$ cat config.mk
export PLATFORM = ihp-sg13g2
export DESIGN_NAME = elapsed_time_counter_flat
export DESIGN_NICKNAME = d
export VERILOG_FILES = /design/src/rtl/time_pkg.sv /design/src/rtl/elapsed_time_counter_if.sv /design/src/rtl/time_bcd_counter.sv /design/src/rtl/elapsed_time_counter.sv /design/src/flat_wrapper.sv
export SDC_FILE = /design/constraint.sdc
export NUM_CORES = 1
export LEC_CHECK = 0
export ABC_AREA = 1
export BUFFER_PORTS_ARGS = -buffer_cell sg13g2_buf_4
export CORE_ASPECT_RATIO = 1.1
export CORE_MARGIN = 30
export CORE_UTILIZATION = 60
export DETAILED_ROUTE_END_ITERATION = 10
export GPL_ROUTABILITY_DRIVEN = 0
export PLACE_DENSITY = 0.87
export SYNTH_ARGS = -nofsm -noshare
export SYNTH_HDL_FRONTEND = slang
export SYNTH_SLANG_ARGS = --single-unit
$ cat constraint.sdc
create_clock -name clk -period 11.55 [get_ports clk]
set_input_delay 1.7325 -clock clk [delete_from_list [all_inputs] [get_ports clk]]
set_output_delay 1.7325 -clock clk [all_outputs]
set_load 0.01 [all_outputs]
$ cat src/rtl/time_pkg.sv
// Shared types and limits for the elapsed-time counter.
package time_pkg;

   localparam int unsigned CLK_HZ_DEFAULT = 12_000_000;
   localparam int unsigned MAX_MIN_LIMIT  = 99;

   typedef logic [3:0] bcd_t;

   typedef enum logic [1:0] {
      ST_IDLE  = 2'd0,
      ST_COUNT = 2'd1,
      ST_PAUSE = 2'd2,
      ST_DONE  = 2'd3
   } state_t;

   typedef struct packed {
      bcd_t min_t;
      bcd_t min_o;
      bcd_t sec_t;
      bcd_t sec_o;
   } time_bcd_t;

   // Binary 0..99 to two BCD digits {tens, ones}.
   function automatic logic [7:0] bin2bcd(input logic [6:0] v);
      logic [6:0] tens;
      tens = v / 7'd10;
      return {4'(tens), 4'(v - tens * 7'd10)};
   endfunction

endpackage

$ cat src/rtl/elapsed_time_counter_if.sv
// Command, configuration and display bundle of the elapsed-time counter.
interface elapsed_time_counter_if #(
   parameter int unsigned SPD_W = 3
);
   import time_pkg::*;

   logic             i_start;
   logic             i_pause;
   logic             i_stop;
   logic             i_down;
   logic [6:0]       i_preset_min;
   logic [5:0]       i_preset_sec;
   logic             i_fast;
   logic             i_slow;
   logic [SPD_W-1:0] i_speed;
   bcd_t             o_min_t;
   bcd_t             o_min_o;
   bcd_t             o_sec_t;
   bcd_t             o_sec_o;
   logic [12:0]      o_total_sec;
   logic             o_tick;
   logic             o_wrap;
   logic             o_done;
   logic             o_running;

   modport master (
      output i_start, i_pause, i_stop, i_down, i_preset_min, i_preset_sec,
             i_fast, i_slow, i_speed,
      input  o_min_t, o_min_o, o_sec_t, o_sec_o, o_total_sec,
             o_tick, o_wrap, o_done, o_running
   );

   modport slave (
      input  i_start, i_pause, i_stop, i_down, i_preset_min, i_preset_sec,
             i_fast, i_slow, i_speed,
      output o_min_t, o_min_o, o_sec_t, o_sec_o, o_total_sec,
             o_tick, o_wrap, o_done, o_running
   );

endinterface

$ cat src/rtl/time_bcd_counter.sv
// mm:ss BCD up/down counter with load, enable and wrap/zero look-ahead flags.
module time_bcd_counter
   import time_pkg::*;
#(
   parameter int unsigned MAX_MIN = MAX_MIN_LIMIT
) (
   input  logic      clk,
   input  logic      rst,
   input  logic      load,
   input  time_bcd_t load_val,
   input  logic      en,
   input  logic      down,
   output time_bcd_t value,
   output logic      wrap_c,
   output logic      zero_c
);

   localparam bcd_t MAX_T = 4'(MAX_MIN / 10);
   localparam bcd_t MAX_O = 4'(MAX_MIN % 10);

   logic      at_max;
   logic      at_one;
   time_bcd_t nxt;

   // Flags describe what the advance enabled this cycle is about to do.
   always_comb begin
      at_max = (value.min_t == MAX_T) && (value.min_o == MAX_O) &&
               (value.sec_t == 4'd5) && (value.sec_o == 4'd9);
      at_one = (value.min_t == 4'd0) && (value.min_o == 4'd0) &&
               (value.sec_t == 4'd0) && (value.sec_o == 4'd1);
      wrap_c = en && !down && at_max;
      zero_c = en && down && at_one;
   end

   // Next display value for one second forward or backward.
   always_comb begin
      nxt = value;
      if (down) begin
         if (value.sec_o != 4'd0) begin
            nxt.sec_o = value.sec_o - 4'd1;
         end else begin
            nxt.sec_o = 4'd9;
            if (value.sec_t != 4'd0) begin
               nxt.sec_t = value.sec_t - 4'd1;
            end else begin
               nxt.sec_t = 4'd5;
               if (value.min_o != 4'd0) begin
                  nxt.min_o = value.min_o - 4'd1;
               end else begin
                  nxt.min_o = 4'd9;
                  if (value.min_t != 4'd0) nxt.min_t = value.min_t - 4'd1;
               end
            end
         end
      end else if (at_max) begin
         nxt = '0;
      end else begin
         if (value.sec_o != 4'd9) begin
            nxt.sec_o = value.sec_o + 4'd1;
         end else begin
            nxt.sec_o = 4'd0;
            if (value.sec_t != 4'd5) begin
               nxt.sec_t = value.sec_t + 4'd1;
            end else begin
               nxt.sec_t = 4'd0;
               if (value.min_o != 4'd9) begin
                  nxt.min_o = value.min_o + 4'd1;
               end else begin
                  nxt.min_o = 4'd0;
                  nxt.min_t = value.min_t + 4'd1;
               end
            end
         end
      end
   end

   // Display register: load wins over advance.
   always_ff @(posedge clk) begin
      if (rst) begin
         value <= '0;
      end else if (load) begin
         value <= load_val;
      end else if (en) begin
         value <= nxt;
      end
   end

endmodule

$ cat src/rtl/elapsed_time_counter.sv
// Elapsed/countdown mm:ss timer with phase-accumulator rate control.
module elapsed_time_counter
   import time_pkg::*;
#(
   parameter int unsigned CLK_HZ  = CLK_HZ_DEFAULT,
   parameter int unsigned SPD_W   = 3,
   parameter int unsigned MAX_MIN = MAX_MIN_LIMIT
) (
   input  logic                 clk,
   input  logic                 rst,
   elapsed_time_counter_if.slave bus
);

   localparam int unsigned ACC_W = $clog2(CLK_HZ << SPD_W) + 1;
   localparam int unsigned TOT_W = 13;

   state_t           state;
   logic [ACC_W-1:0] acc;
   logic             down_mode;
   logic [TOT_W-1:0] total;
   logic             tick;
   logic             wrap;
   logic             done;
   logic             running;

   logic             cmd_stop;
   logic             cmd_pause;
   logic             cmd_start;
   logic [6:0]       min_cl;
   logic [5:0]       sec_cl;
   logic [TOT_W-1:0] preset_total;
   logic             preset_zero;
   time_bcd_t        preset_bcd;
   logic [ACC_W-1:0] step;
   logic [ACC_W-1:0] thresh;
   logic [ACC_W-1:0] sum;
   logic             adv;
   logic             ld;
   time_bcd_t        ld_val;
   time_bcd_t        disp;
   logic             wrap_c;
   logic             zero_c;

   // Command priority: stop over pause over start.
   always_comb begin
      cmd_stop  = bus.i_stop;
      cmd_pause = !bus.i_stop && bus.i_pause;
      cmd_start = !bus.i_stop && !bus.i_pause && bus.i_start;
   end

   // Clamp the countdown preset and derive its BCD and binary forms.
   always_comb begin
      min_cl       = (bus.i_preset_min > 7'(MAX_MIN)) ? 7'(MAX_MIN) : bus.i_preset_min;
      sec_cl       = (bus.i_preset_sec > 6'd59) ? 6'd59 : bus.i_preset_sec;
      preset_total = TOT_W'(min_cl) * TOT_W'(60) + TOT_W'(sec_cl);
      preset_zero  = (min_cl == 7'd0) && (sec_cl == 6'd0);
      {preset_bcd.min_t, preset_bcd.min_o} = bin2bcd(min_cl);
      {preset_bcd.sec_t, preset_bcd.sec_o} = bin2bcd(7'(sec_cl));
   end

   // Rate select: fast raises the step, slow raises the threshold.
   always_comb begin
      step   = ACC_W'(1);
      thresh = ACC_W'(CLK_HZ);
      if (bus.i_fast) begin
         step = ACC_W'(bus.i_speed) + ACC_W'(1);
      end else if (bus.i_slow) begin
         thresh = ACC_W'(CLK_HZ) * (ACC_W'(bus.i_speed) + ACC_W'(1));
      end
      sum = acc + step;
      adv = (state == ST_COUNT) && !cmd_stop && !cmd_pause && (sum >= thresh);
   end

   // Display load on start (preset or zero) and on stop (zero).
   always_comb begin
      ld     = 1'b0;
      ld_val = '0;
      if (cmd_stop && (state != ST_IDLE)) begin
         ld = 1'b1;
      end else if (cmd_start && ((state == ST_IDLE) || (state == ST_DONE))) begin
         ld = 1'b1;
         if (bus.i_down) ld_val = preset_bcd;
      end
   end

   time_bcd_counter #(
      .MAX_MIN (MAX_MIN)
   ) u_bcd (
      .clk      (clk),
      .rst      (rst),
      .load     (ld),
      .load_val (ld_val),
      .en       (adv),
      .down     (down_mode),
      .value    (disp),
      .wrap_c   (wrap_c),
      .zero_c   (zero_c)
   );

   // Control FSM, accumulator, binary seconds and event pulses.
   always_ff @(posedge clk) begin
      if (rst) begin
         state     <= ST_IDLE;
         acc       <= '0;
         down_mode <= 1'b0;
         total     <= '0;
         tick      <= 1'b0;
         wrap      <= 1'b0;
         done      <= 1'b0;
         running   <= 1'b0;
      end else begin
         tick <= 1'b0;
         wrap <= 1'b0;
         done <= 1'b0;
         unique case (state)
            ST_IDLE, ST_DONE: begin
               if (cmd_stop) begin
                  state <= ST_IDLE;
                  total <= '0;
               end else if (cmd_start) begin
                  acc       <= '0;
                  down_mode <= bus.i_down;
                  if (bus.i_down && preset_zero) begin
                     total <= '0;
                     state <= ST_DONE;
                     done  <= 1'b1;
                  end else begin
                     total   <= bus.i_down ? preset_total : '0;
                     state   <= ST_COUNT;
                     running <= 1'b1;
                  end
               end
            end
            ST_COUNT: begin
               if (cmd_stop) begin
                  state   <= ST_IDLE;
                  running <= 1'b0;
                  acc     <= '0;
                  total   <= '0;
               end else if (cmd_pause) begin
                  state   <= ST_PAUSE;
                  running <= 1'b0;
               end else begin
                  acc <= adv ? (sum - thresh) : sum;
                  if (adv) begin
                     tick <= 1'b1;
                     if (wrap_c) begin
                        total <= '0;
                        wrap  <= 1'b1;
                     end else if (down_mode) begin
                        total <= total - TOT_W'(1);
                     end else begin
                        total <= total + TOT_W'(1);
                     end
                     if (zero_c) begin
                        done    <= 1'b1;
                        state   <= ST_DONE;
                        running <= 1'b0;
                     end
                  end
               end
            end
            ST_PAUSE: begin
               if (cmd_stop) begin
                  state <= ST_IDLE;
                  acc   <= '0;
                  total <= '0;
               end else if (cmd_start) begin
                  state   <= ST_COUNT;
                  running <= 1'b1;
               end
            end
            default: begin
               state   <= ST_IDLE;
               running <= 1'b0;
            end
         endcase
      end
   end

   assign bus.o_min_t     = disp.min_t;
   assign bus.o_min_o     = disp.min_o;
   assign bus.o_sec_t     = disp.sec_t;
   assign bus.o_sec_o     = disp.sec_o;
   assign bus.o_total_sec = total;
   assign bus.o_tick      = tick;
   assign bus.o_wrap      = wrap;
   assign bus.o_done      = done;
   assign bus.o_running   = running;

endmodule

$ cat src/flat_wrapper.sv
// flat-port wrapper written by rule: the top's interface ports become plain ports
module elapsed_time_counter_flat import time_pkg::*;
#(
   parameter int unsigned CLK_HZ  = CLK_HZ_DEFAULT,
   parameter int unsigned SPD_W   = 3,
   parameter int unsigned MAX_MIN = MAX_MIN_LIMIT
)
  (clk, rst, bus_i_start, bus_i_pause, bus_i_stop, bus_i_down, bus_i_preset_min, bus_i_preset_sec, bus_i_fast, bus_i_slow, bus_i_speed, bus_o_min_t, bus_o_min_o, bus_o_sec_t, bus_o_sec_o, bus_o_total_sec, bus_o_tick, bus_o_wrap, bus_o_done, bus_o_running);
  elapsed_time_counter_if #(.SPD_W(SPD_W)) bus_i ();
  input  logic clk;
  input  logic rst;
  input wire logic [$bits(bus_i.i_start)-1:0] bus_i_start;
  input wire logic [$bits(bus_i.i_pause)-1:0] bus_i_pause;
  input wire logic [$bits(bus_i.i_stop)-1:0] bus_i_stop;
  input wire logic [$bits(bus_i.i_down)-1:0] bus_i_down;
  input wire logic [$bits(bus_i.i_preset_min)-1:0] bus_i_preset_min;
  input wire logic [$bits(bus_i.i_preset_sec)-1:0] bus_i_preset_sec;
  input wire logic [$bits(bus_i.i_fast)-1:0] bus_i_fast;
  input wire logic [$bits(bus_i.i_slow)-1:0] bus_i_slow;
  input wire logic [$bits(bus_i.i_speed)-1:0] bus_i_speed;
  output wire logic [$bits(bus_i.o_min_t)-1:0] bus_o_min_t;
  output wire logic [$bits(bus_i.o_min_o)-1:0] bus_o_min_o;
  output wire logic [$bits(bus_i.o_sec_t)-1:0] bus_o_sec_t;
  output wire logic [$bits(bus_i.o_sec_o)-1:0] bus_o_sec_o;
  output wire logic [$bits(bus_i.o_total_sec)-1:0] bus_o_total_sec;
  output wire logic [$bits(bus_i.o_tick)-1:0] bus_o_tick;
  output wire logic [$bits(bus_i.o_wrap)-1:0] bus_o_wrap;
  output wire logic [$bits(bus_i.o_done)-1:0] bus_o_done;
  output wire logic [$bits(bus_i.o_running)-1:0] bus_o_running;
  assign bus_i.i_start = bus_i_start;
  assign bus_i.i_pause = bus_i_pause;
  assign bus_i.i_stop = bus_i_stop;
  assign bus_i.i_down = bus_i_down;
  assign bus_i.i_preset_min = bus_i_preset_min;
  assign bus_i.i_preset_sec = bus_i_preset_sec;
  assign bus_i.i_fast = bus_i_fast;
  assign bus_i.i_slow = bus_i_slow;
  assign bus_i.i_speed = bus_i_speed;
  assign bus_o_min_t = bus_i.o_min_t;
  assign bus_o_min_o = bus_i.o_min_o;
  assign bus_o_sec_t = bus_i.o_sec_t;
  assign bus_o_sec_o = bus_i.o_sec_o;
  assign bus_o_total_sec = bus_i.o_total_sec;
  assign bus_o_tick = bus_i.o_tick;
  assign bus_o_wrap = bus_i.o_wrap;
  assign bus_o_done = bus_i.o_done;
  assign bus_o_running = bus_i.o_running;
  elapsed_time_counter #(.CLK_HZ(CLK_HZ), .SPD_W(SPD_W), .MAX_MIN(MAX_MIN)) u_core (.clk(clk), .rst(rst), .bus(bus_i));
endmodule
==> key figures, run 1 <==
Outcome
  – Status: finished with violations
  – Failing checks: fanout limit

Critical path
  – Critical path required time: 11,710 ps
  – Worst setup path category: in -> reg
  – CP max-delay cell: buf_1
  – Peak fanout along the critical path: 8
  – Reg-to-reg slack, setup: 7190 ps
  – Crit. End Element: flip-flop
  – Crit-path max cell delay: 230 ps
  – Crit path DAT: 6180 ps
  – Reg-to-Reg End: u_core.acc[24]
  – Most common cell on crit path: nand2_2
  – RR Startpoint: u_core.acc[0]
  – R2R cell count: 36
  – CP Launch Type: primary input

Die
  – Initial Util: 60.3%
  – Ports: 57
  – Cell Rows: 39
  – TAP cells: 0
  – Die W: 194 um
  – Height of the chip: 208 um
  – Core Footprint: 19,700 um2
  – Die area: 40,400 um2

Detailed routing
  – Routed vias: 7,067
  – Routed Antenna Nets: 0
  – Post-Route WL: 24.5 mm
  – # DRC: 0
  – Avg WL per Cell: 20.4 um
  – WL Metal2: 13.2 mm
  – First DRT Iteration DRCs: 380
  – Metal4 wire length: 1.58 mm
  – Metal3 wire len: 9.64 mm
  – Drt pass-1 iters: 5
  – Vias per inst: 5.88

Timing
  – Final Hold Viols: 0
  – Final setup fails: 0
  – Fin crit share: 52.1%
  – Pins over their fanout limit: 1
  – Final-report max-slew violation count: 0
  – Minimum clock period after layout: 6010 ps
  – Worst Tran Pin Value: 399 ps
  – Final setup TNS: 0 ps
  – FMAX: 166 MHz
  – Max-slew headroom: 84.1%
  – Unrepaired setup endpoints after global routing: false
  – Final clock skew: 9.49 ps

Clocking
  – Setup bufs post-CTS: 0
  – Max clock buf depth: 2
  – CTS tree: done
  – Root buf cell: buf_8
  – Worst-path clk slew: 30 ps
  – Skew-Pair Late Insertion Delay: 300 ps
  – CTS Buf Count: 17
  – Post-CTS sizing: 0
  – Post-CTS Hold Fix Bufs: 0
  – Sink Count: 64
  – H-tree depth: 4

Synthesis
  – Post-synthesis compound-gate area fraction: 18.5%
  – Cells after Synth: 1,065
  – Mux cell area share after synthesis: 0.152%
  – Ys flop type: dfrbpq_1
  – Syn avg cell area: 11.2 um2
  – Post-Syn Area: 11,900 um2
  – Largest family of logic cells by synthesized area: simple AND/OR/NAND/NOR gates
  – Top-area cell type share of the netlist area: 26.3%
  – Dominant cell type by area after synthesis: dfrbpq_1
  – Yosys cell types: 35
  – Post-synthesis xor/xnor area fraction: 8.42%
  – Sequential cell area fraction in the yosys report: 26.3%
  – Yosys Warn Count: 1
  – #FFs+latches synth: 64
  – Synth top area cells: dfrbpq_1 26%, nand2_1 11%, a21oi_1 9.2%
  – Post-synthesis simple-gate area fraction: 37.1%

Final layout
  – Non-Filler Instances: 1,202
  – # nets final: 1,228
  – Layout area overhead: 16.1%
  – ANT cells: 0
  – Share of post-route cells with drive strength above 1: 10.9%

Power and ir drop
  – Clk network pwr share: 37.1%
  – Proportion of power drawn by combinational gates: 20.6%
  – Design Power: 776 uW
  – Reg power frac: 42.3%
  – Pleak: 0.438 uW
  – P_int: 589 uW
  – Net Sw Frac: 24.1%
  – VDD IR-drop max: 0.00119 V
  – Switching pwr: 187 uW
  – Power Dens Cells: 56.2 nW/um2

Placement
  – Placed cells: 1,185
  – Post-DP HPWL: 20.0 mm
  – Port Buf Inserts: 56

Hold path
  – Worst hold path depth: 2
  – Hold path start: u_core.acc[0]
  – WHS Endpoint: u_core.acc[0]
  – Min-Delay Path Class: reg -> reg

Global route
  – Largest net degree at the start of global routing: 17
  – GRT Util Overall: 8.32%
  – Vias in the first global route: 6,704
  – First-pass GRT wire length: 39.7 mm
  – GRT overflow: 0
  – Initial antenna violation count: 0

Job
  – Max Cap Viol: 0
## state kept, by name (all words and copies together), names as in the netlist
| signal | count |
|---|---|
| u_core.u_bcd.value | 16 |
| u_core.bus.o_done | 1 |
| u_core.bus.o_total_sec | 13 |
| u_core.bus.o_running | 1 |
| u_core.acc | 28 |
| u_core.bus.o_tick | 1 |
| u_core.bus.o_wrap | 1 |
| u_core.state | 2 |
| u_core.down_mode | 1 |
## placed cells by master, fill, tap and decap left out, drive strengths merged
master  instances
nand2         202
nor2          140
inv           132
a21oi         122
buf           110
o21ai          84
dfrbpq         64
tiehi          64
nand3          50
xnor2          48
nand2b         43
nor2b          31
nor3           26
a22oi          24
xor2           21
nand4          11
nand3b          7
or2             5
and2            5
nor4            5
a21o            4
and3            2
mux2            1
a221oi          1
## area by class of cell
cell class / instances / area, um2
clock buffer: 17 / 749
fill: 1070 / 5930
inverter: 132 / 746
multi-input combinational: 832 / 7640
sequential: 64 / 3140
tie: 64 / 464
timing repair buffer: 93 / 1080
## kinds of logic (layout without fill, tap and decap cells)
kind of cell    after synthesis  in the layout
simple gates                527            527
compound gates              235            235
buf+inv                     168            242
xor+xnor                     69             69
flops                        64             64
other cells                   1             64
mux                           1              1
## power groups by stage
stage	sequential (uW)	clock (uW)	combinational (uW)
after detailed placement	331	0	157
after floorplan	329	0	120
after CTS	328	292	159
after global routing	330	301	178
final	328	288	160
after global placement	331	0	154
## per-stage QoR
step,utilization (%),hold slack (ps),instance area [um2],setup WS [ps]
after floorplan,-,270,12400,6340
after global placement,66.2,287,13100,5530
after detailed placement,66.2,289,13100,5310
after CTS,70.0,297,13800,5580
after global routing,70.0,307,13800,5050
final,70.0,301,13800,5540
## synth_stat cells (all sizes together) (2+ instances only)
| library cell | n |
|---|---|
| a21o | 4 |
| a21oi | 122 |
| a22oi | 24 |
| and2 | 5 |
| and3 | 2 |
| buf | 36 |
| dfrbpq | 64 |
| inv | 132 |
| nand2 | 202 |
| nand2b | 43 |
| nand3 | 50 |
| nand3b | 7 |
| nand4 | 11 |
| nor2 | 140 |
| nor2b | 31 |
| nor3 | 26 |
| nor4 | 5 |
| o21ai | 84 |
| or2 | 5 |
| xnor2 | 48 |
| xor2 | 21 |
## how the worst max path moves through the flow
stage / startpoint / end / cells after the start
6_report: bus_i_speed[0] / u_core.acc[24] / 39
2_1_floorplan: bus_i_speed[0] / u_core.u_bcd.value[12] / 39
3_3_place_gp: bus_i_speed[0] / u_core.acc[24] / 39
5_1_grt: bus_i_speed[0] / u_core.acc[24] / 39
4_1_cts: bus_i_speed[0] / u_core.acc[24] / 39
3_5_place_dp: bus_i_speed[0] / u_core.acc[24] / 39
## critical path: cells and delay by family
family                    cells  cell delay [ps]
xor gates and xnor gates      2              340
buffers and inverters         9              990
and+or+nand+nor              24             2660
AOI/OAI and AO/OA             4              460
## metal layers
| layer | GRT usage, % | vias to the layer above | part of all wire [%] |
|---|---|---|---|
| Metal3 | 11.8 | 254 | 39 |
| Metal1 | - | 3712 | - |
| Metal2 | 22.4 | 3097 | 54 |
| Metal5 | 0 | - | 0.10 |
| Metal4 | 0.257 | 4 | 6.5 |
Power figures use the tool's default switching activity.
==> run 2, diff against run 1 <==
==> constraint.sdc (replaced) <==
create_clock -name clk -period 5.95 [get_ports clk]
set_input_delay 0.8925 -clock clk [delete_from_list [all_inputs] [get_ports clk]]
set_output_delay 0.8925 -clock clk [all_outputs]
set_load 0.01 [all_outputs]
==> key figures, run 2 (synthesis gave the netlist of run 1 again) <==
Final layout
  – Max FFs per register: 28 (unchanged)
  – Share of post-route cells with drive strength above 1: 10.9% (unchanged)
  – Most frequent cells in the layout: 175 x nand2_1, 133 x nor2_1, 123 x inv_1
  – Commonest non-fill, non-tap cell in the layout: nand2_1
  – Final instance area: 13,800 um2 (unchanged)
  – ANT cells: 0 (unchanged)
  – Layout area overhead: 16.1% (unchanged)
  – # nets final: 1,228 (unchanged)
  – Biggest register: u_core.acc
  – Fill cell count: 1,070 (unchanged)

Clocking
  – Post-CTS Hold Fix Bufs: 0 (unchanged)
  – Worst-path clk slew: 30 ps (about the same)
  – H-tree depth: 4 (unchanged)
  – Setup bufs post-CTS: 0 (unchanged)
  – Max clock buf depth: 2 (unchanged)
  – Root buf cell: buf_8
  – Skew-Pair Late Insertion Delay: 300 ps (about the same)
  – Post-CTS sizing: 0 (unchanged)
  – Sink Count: 64 (unchanged)
  – CTS tree: done
  – CTS Buf Count: 17 (unchanged)

Critical path
  – CP Launch Type: primary input
  – Most common cell on crit path: nand2_2
  – Crit path DAT: 5330 ps (-850 ps)
  – Crit. End Element: flip-flop
  – Peak fanout along the critical path: 8 (unchanged)
  – CP max-delay cell: buf_1
  – Crit-path max cell delay: 240 ps (about the same)
  – Critical path required time: 6110 ps (-5600 ps)
  – Worst setup path category: in -> reg

Die
  – Core Footprint: 19,700 um2 (unchanged)
  – Height of the chip: 208 um (unchanged)
  – Ports: 57 (unchanged)
  – Cell Rows: 39 (unchanged)
  – Die area: 40,400 um2 (unchanged)
  – Die W: 194 um (unchanged)
  – TAP cells: 0 (unchanged)
  – Initial Util: 60.3% (unchanged)

Timing
  – Pins over their fanout limit: 1 (unchanged)
  – Final setup fails: 0 (unchanged)
  – Max-slew headroom: 85.3% (+1.2 points)
  – FMAX: 193 MHz
  – Minimum clock period after layout: 5170 ps
  – Worst Tran Pin Value: 369 ps (-30.3 ps)
  – Fin crit share: 86.9%
  – Unrepaired setup endpoints after global routing: false
  – Final Hold Viols: 0 (unchanged)
  – Final clock skew: 6.26 ps (-3.23 ps)
  – Final-report max-slew violation count: 0 (unchanged)
  – Final setup TNS: 0 ps (unchanged)

Outcome
  – Failing checks: fanout limit
  – Status: finished with violations

Global route
  – First-pass GRT wire length: 38.8 mm (-2.1%)
  – GRT Util Overall: 8.18% (-0.14 points)
  – Vias in the first global route: 6,528 (-2.6%)
  – GRT overflow: 0 (unchanged)
  – Largest net degree at the start of global routing: 17 (unchanged)
  – Initial antenna violation count: 0 (unchanged)

Job
  – Max Cap Viol: 0 (unchanged)

Detailed routing
  – WL Metal2: 13.5 mm (+2.1%)
  – Drt pass-1 iters: 4 (-1)
  – Vias per inst: 5.83 (-0.81%)
  – Routed vias: 7,010 (-0.81%)
  – Routed Antenna Nets: 0 (unchanged)
  – # DRC: 0 (unchanged)
  – Metal3 wire len: 9.64 mm (about the same)
  – Metal4 wire length: 1.17 mm (-26%)
  – Post-Route WL: 24.4 mm (-0.38%)
  – First DRT Iteration DRCs: 458 (+21%)
  – Avg WL per Cell: 20.3 um (-0.38%)

Placement
  – Placed Area: 13,100 um2 (unchanged)
  – Post-DP HPWL: 20.0 mm (about the same)
  – Port Buf Inserts: 56 (unchanged)

Power and ir drop
  – VDD IR-drop max: 0.00244 V (+100%)
  – Design Power: 1510 uW (+94%)
  – Power Dens Cells: 109 nW/um2 (+94%)
  – Pleak: 0.438 uW (unchanged)

Hold path
  – Min-Delay Path Class: reg -> reg
[run 2: cell counts in the layout (fill, tap and decap cells not counted)]
Identical to the previous run, type by type.
[run 2: path summary, 6_finish.rpt]
check	slack [ps]	cells past startpoint	start	end
worst max-delay path	780	39	bus_i_speed[0]	u_core.acc[24]
worst min-delay path	300	2	u_core.acc[0]	u_core.acc[0]
worst max register to register	1600	36	u_core.acc[0]	u_core.acc[24]
worst min register to register	300	2	u_core.acc[0]	u_core.acc[0]
[run 2: area by class of cell]
cell class	instances	area (um2)	share of cell area (%)
inverter	132	746	5.40
multi-input combinational	832	7640	55.3
tie	64	464	3.36
sequential	64	3140	22.7
clock buffer	17	749	5.42
timing repair buffer	93	1080	7.83
[run 2: worst max-delay path: cells and delay by family]
kind | cells | cell delay [ps]
simple gates | 24 | 2610
buf+inv | 9 | 990
compound gates | 4 | 450
xor+xnor | 2 | 350
[run 2: where the power goes]
part / total (uW) / internal [uW] / switching (uW)
sequential: 638 / 618 / 20.2
combinational: 311 / 124 / 187
clock: 560 / 402 / 158
[run 2: routing by layer]
layer | vias to the layer above | part of all wire, % | GRT usage, %
Metal2 | 3080 | 55 | 21.9
Metal4 | 7 | 4.8 | 0.0893
Metal3 | 210 | 40 | 11.8
Metal1 | 3713 | - | -
Metal5 | - | 0.28 | 0
[run 2: metrics by stage]
step	utilization (%)	setup WS, ps	hold WS (ps)	std cells
floorplan	-	1580	270	1128
global placement	66.2	768	287	1185
detailed placement	66.2	555	291	1185
CTS	70.0	808	299	1202
global route	70.0	322	313	1202
finish	70.0	782	303	1202
==> run 3, diff against run 2 <==
--- a/config.mk
+++ b/config.mk
@@ -7,6 +7,7 @@
 export LEC_CHECK = 0
 export ABC_AREA = 1
 export BUFFER_PORTS_ARGS = -buffer_cell sg13g2_buf_4
+export CAP_MARGIN = 5
 export CORE_ASPECT_RATIO = 1.1
 export CORE_MARGIN = 30
 export CORE_UTILIZATION = 60
@@ -15,4 +16,5 @@
 export PLACE_DENSITY = 0.87
 export SYNTH_ARGS = -nofsm -noshare
 export SYNTH_HDL_FRONTEND = slang
+export SYNTH_HIERARCHICAL = 1
 export SYNTH_SLANG_ARGS = --single-unit
==> key figures, run 3 <==
Timing
  – FMAX: 192 MHz (-0.65%)
  – Final-report max-slew violation count: 0 (unchanged)
  – Pins over their fanout limit: 1 (unchanged)
  – Minimum clock period after layout: 5200 ps (+33.9 ps)
  – Hold Slack: 302 ps (-0.0680 ps)
  – Final Hold Viols: 0 (unchanged)
  – Fin crit share: 87.4% (+0.57 points)
  – Worst Tran Pin Value: 334 ps (-35.1 ps)
  – Max-slew headroom: 86.7% (+1.4 points)
  – Unrepaired setup endpoints after global routing: false
  – Final setup TNS: 0 ps (unchanged)
  – Final clock skew: 6.60 ps (+0.339 ps)
  – Final setup fails: 0 (unchanged)

Placement
  – Port Buf Inserts: 56 (unchanged)
  – Post-DP HPWL: 20.1 mm (+0.61%)

Job
  – Max Cap Viol: 0 (unchanged)

Critical path
  – RR Startpoint: u_core/acc[0]
  – Reg-to-Reg End: u_core/state[1]
  – Crit path DAT: 5370 ps (+40 ps)
  – Reg-to-reg slack, setup: 1370 ps (-230 ps)
  – Critical path required time: 6120 ps (about the same)
  – Peak fanout along the critical path: 8 (unchanged)
  – R2R cell count: 34 (-5.6%)
  – CP Launch Type: primary input
  – Crit. End Element: flip-flop
  – CP max-delay cell: nor4_1
  – Worst setup path category: in -> reg
  – Crit-path max cell delay: 270 ps (+30 ps)

Global route
  – Vias in the first global route: 7,053 (+8.0%)
  – First-pass GRT wire length: 40.5 mm (+4.3%)
  – GRT overflow: 0 (unchanged)
  – Initial antenna violation count: 0 (unchanged)
  – Largest net degree at the start of global routing: 17 (unchanged)
  – GRT Util Overall: 8.01% (-0.17 points)

Final layout
  – Most frequent cells in the layout: 232 x nand2_1, 152 x nor2_1, 141 x inv_1
  – Max FFs per register: 28 (unchanged)
  – # nets final: 1,295 (+5.5%)
  – Biggest register: u_core/acc
  – Layout area overhead: 15.9%
  – ANT cells: 0 (unchanged)
  – Commonest non-fill, non-tap cell in the layout: nand2_1
  – Share of post-route cells with drive strength above 1: 9.54% (-1.4 points)

Outcome
  – Status: finished with violations
  – Failing checks: fanout limit

Power and ir drop
  – VDD IR-drop max: 0.00289 V (+18%)
  – Pleak: 0.430 uW (-1.8%)
  – Power Dens Cells: 101 nW/um2 (-7.1%)

Synthesis
  – Cells after Synth: 1,130 (+6.1%)
  – Sequential cell area fraction in the yosys report: 25.6% (-0.71 points)
  – Synth top area cells: dfrbpq_1 26%, nand2_1 14%, nor2_1 9.0%
  – Post-Syn Area: 12,200 um2 (+2.8%)
  – Yosys cell types: 35 (unchanged)
  – Yosys Warn Count: 5 (+4)
  – Syn avg cell area: 10.8 um2 (-3.1%)
  – Most common cell in the netlist: nand2_1
  – Ys flop type: dfrbpq_1
  – Top-area cell type share of the netlist area: 25.6% (-0.71 points)
  – Dominant cell type by area after synthesis: dfrbpq_1
  – #FFs+latches synth: 64 (unchanged)
  – Commonest cells post-synth: 232 x nand2_1, 152 x nor2_1, 141 x inv_1, 119 x a21oi_1, 72 x o21ai_1

Clocking
  – Sink Count: 64 (unchanged)
  – CTS tree: done
  – CTS Buf Count: 17 (unchanged)
  – Post-CTS sizing: 0 (unchanged)
  – Skew-Pair Late Insertion Delay: 300 ps (about the same)
  – Setup bufs post-CTS: 0 (unchanged)
  – Max clock buf depth: 2 (unchanged)
  – H-tree depth: 4 (unchanged)
  – Post-CTS Hold Fix Bufs: 0 (unchanged)
  – Root buf cell: buf_8
  – Worst-path clk slew: 30 ps (about the same)

Die
  – Die W: 196 um (+0.95%)
  – TAP cells: 0 (unchanged)
  – Ports: 57 (unchanged)
  – Height of the chip: 210 um (+0.98%)
  – Initial Util: 61.1% (+0.80 points)
  – Cell Rows: 39 (unchanged)
  – Die area: 41,100 um2 (+1.9%)
  – Core Footprint: 20,000 um2 (+1.4%)

Detailed routing
  – Avg WL per Cell: 19.5 um (-3.8%)
  – Routed Antenna Nets: 0 (unchanged)
  – Routed vias: 7,329 (+4.6%)
  – Drt pass-1 iters: 5 (+1)
  – Post-Route WL: 24.8 mm (+1.6%)
  – # DRC: 0 (unchanged)
  – Vias per inst: 5.78 (-0.97%)
  – First DRT Iteration DRCs: 411 (-10%)

Hold path
  – Worst hold path depth: 2 (unchanged)
  – Hold path start: u_core/acc[25]
  – Min-Delay Path Class: reg -> reg
  – WHS Endpoint: u_core/acc[25]
-- run 3: kinds of logic after synthesis --
family          share of synthesized area [%]
other cells                             0.178
xor+xnor                                 7.83
buf+inv                                  9.23
flops                                    25.6
compound gates                           16.2
simple gates                             41.0
-- run 3: final cells by class --
| class | instances | area, um2 |
|---|---|---|
| tie | 65 | 472 |
| clock buffer | 17 | 749 |
| timing repair buffer | 90 | 1060 |
| inverter | 147 | 818 |
| fill | 1079 | 5850 |
| multi-input combinational | 886 | 7950 |
| sequential | 64 | 3140 |
-- run 3: how the worst max path moves through the flow --
| stage | slack, ps | cells past startpoint | startpoint | to |
|---|---|---|---|---|
| finish | 750 | 36 | bus_i_speed[0] | u_core/state[1] |
| global route | 200 | 36 | bus_i_speed[0] | u_core/state[1] |
| CTS | 810 | 36 | bus_i_speed[0] | u_core/state[1] |
| detailed placement | 580 | 36 | bus_i_speed[0] | u_core/state[1] |
| global placement | 680 | 36 | bus_i_speed[0] | u_core/state[1] |
| floorplan | 1200 | 36 | bus_i_speed[0] | u_core/bus.o_total_sec[6] |
-- run 3: power breakdown --
part / switching, uW / total, uW / internal (uW)
sequential: 13.4 / 618 / 604
clock: 159 / 561 / 401
combinational: 159 / 260 / 101
-- run 3: stage by stage --
step / cell area [um2] / worst slack [ps] / util [%] / std cells / power [uW]
floorplan: 12700 / 1200 / - / 1192 / 815
global placement: 13400 / 676 / 67.1 / 1252 / 874
detailed placement: 13400 / 580 / 67.1 / 1252 / 879
CTS: 14200 / 807 / 70.8 / 1269 / 1440
global route: 14200 / 199 / 70.8 / 1269 / 1500
finish: 14200 / 748 / 70.8 / 1269 / 1440
-- run 3: layer usage --
layer / track usage (%) / wire length (um) / share of wire, %
Metal2: 20.2 / 12900 / 52
Metal4: 0.159 / 1210 / 4.9
Metal5: 0 / 11 / 0.044
Metal3: 12.5 / 10600 / 43
-- run 3: worst max-delay path: cells and delay by family --
kind,cells,cell delay [ps]
compound gates,4,530
xor+xnor,2,350
buf+inv,1,90
simple gates,29,3520
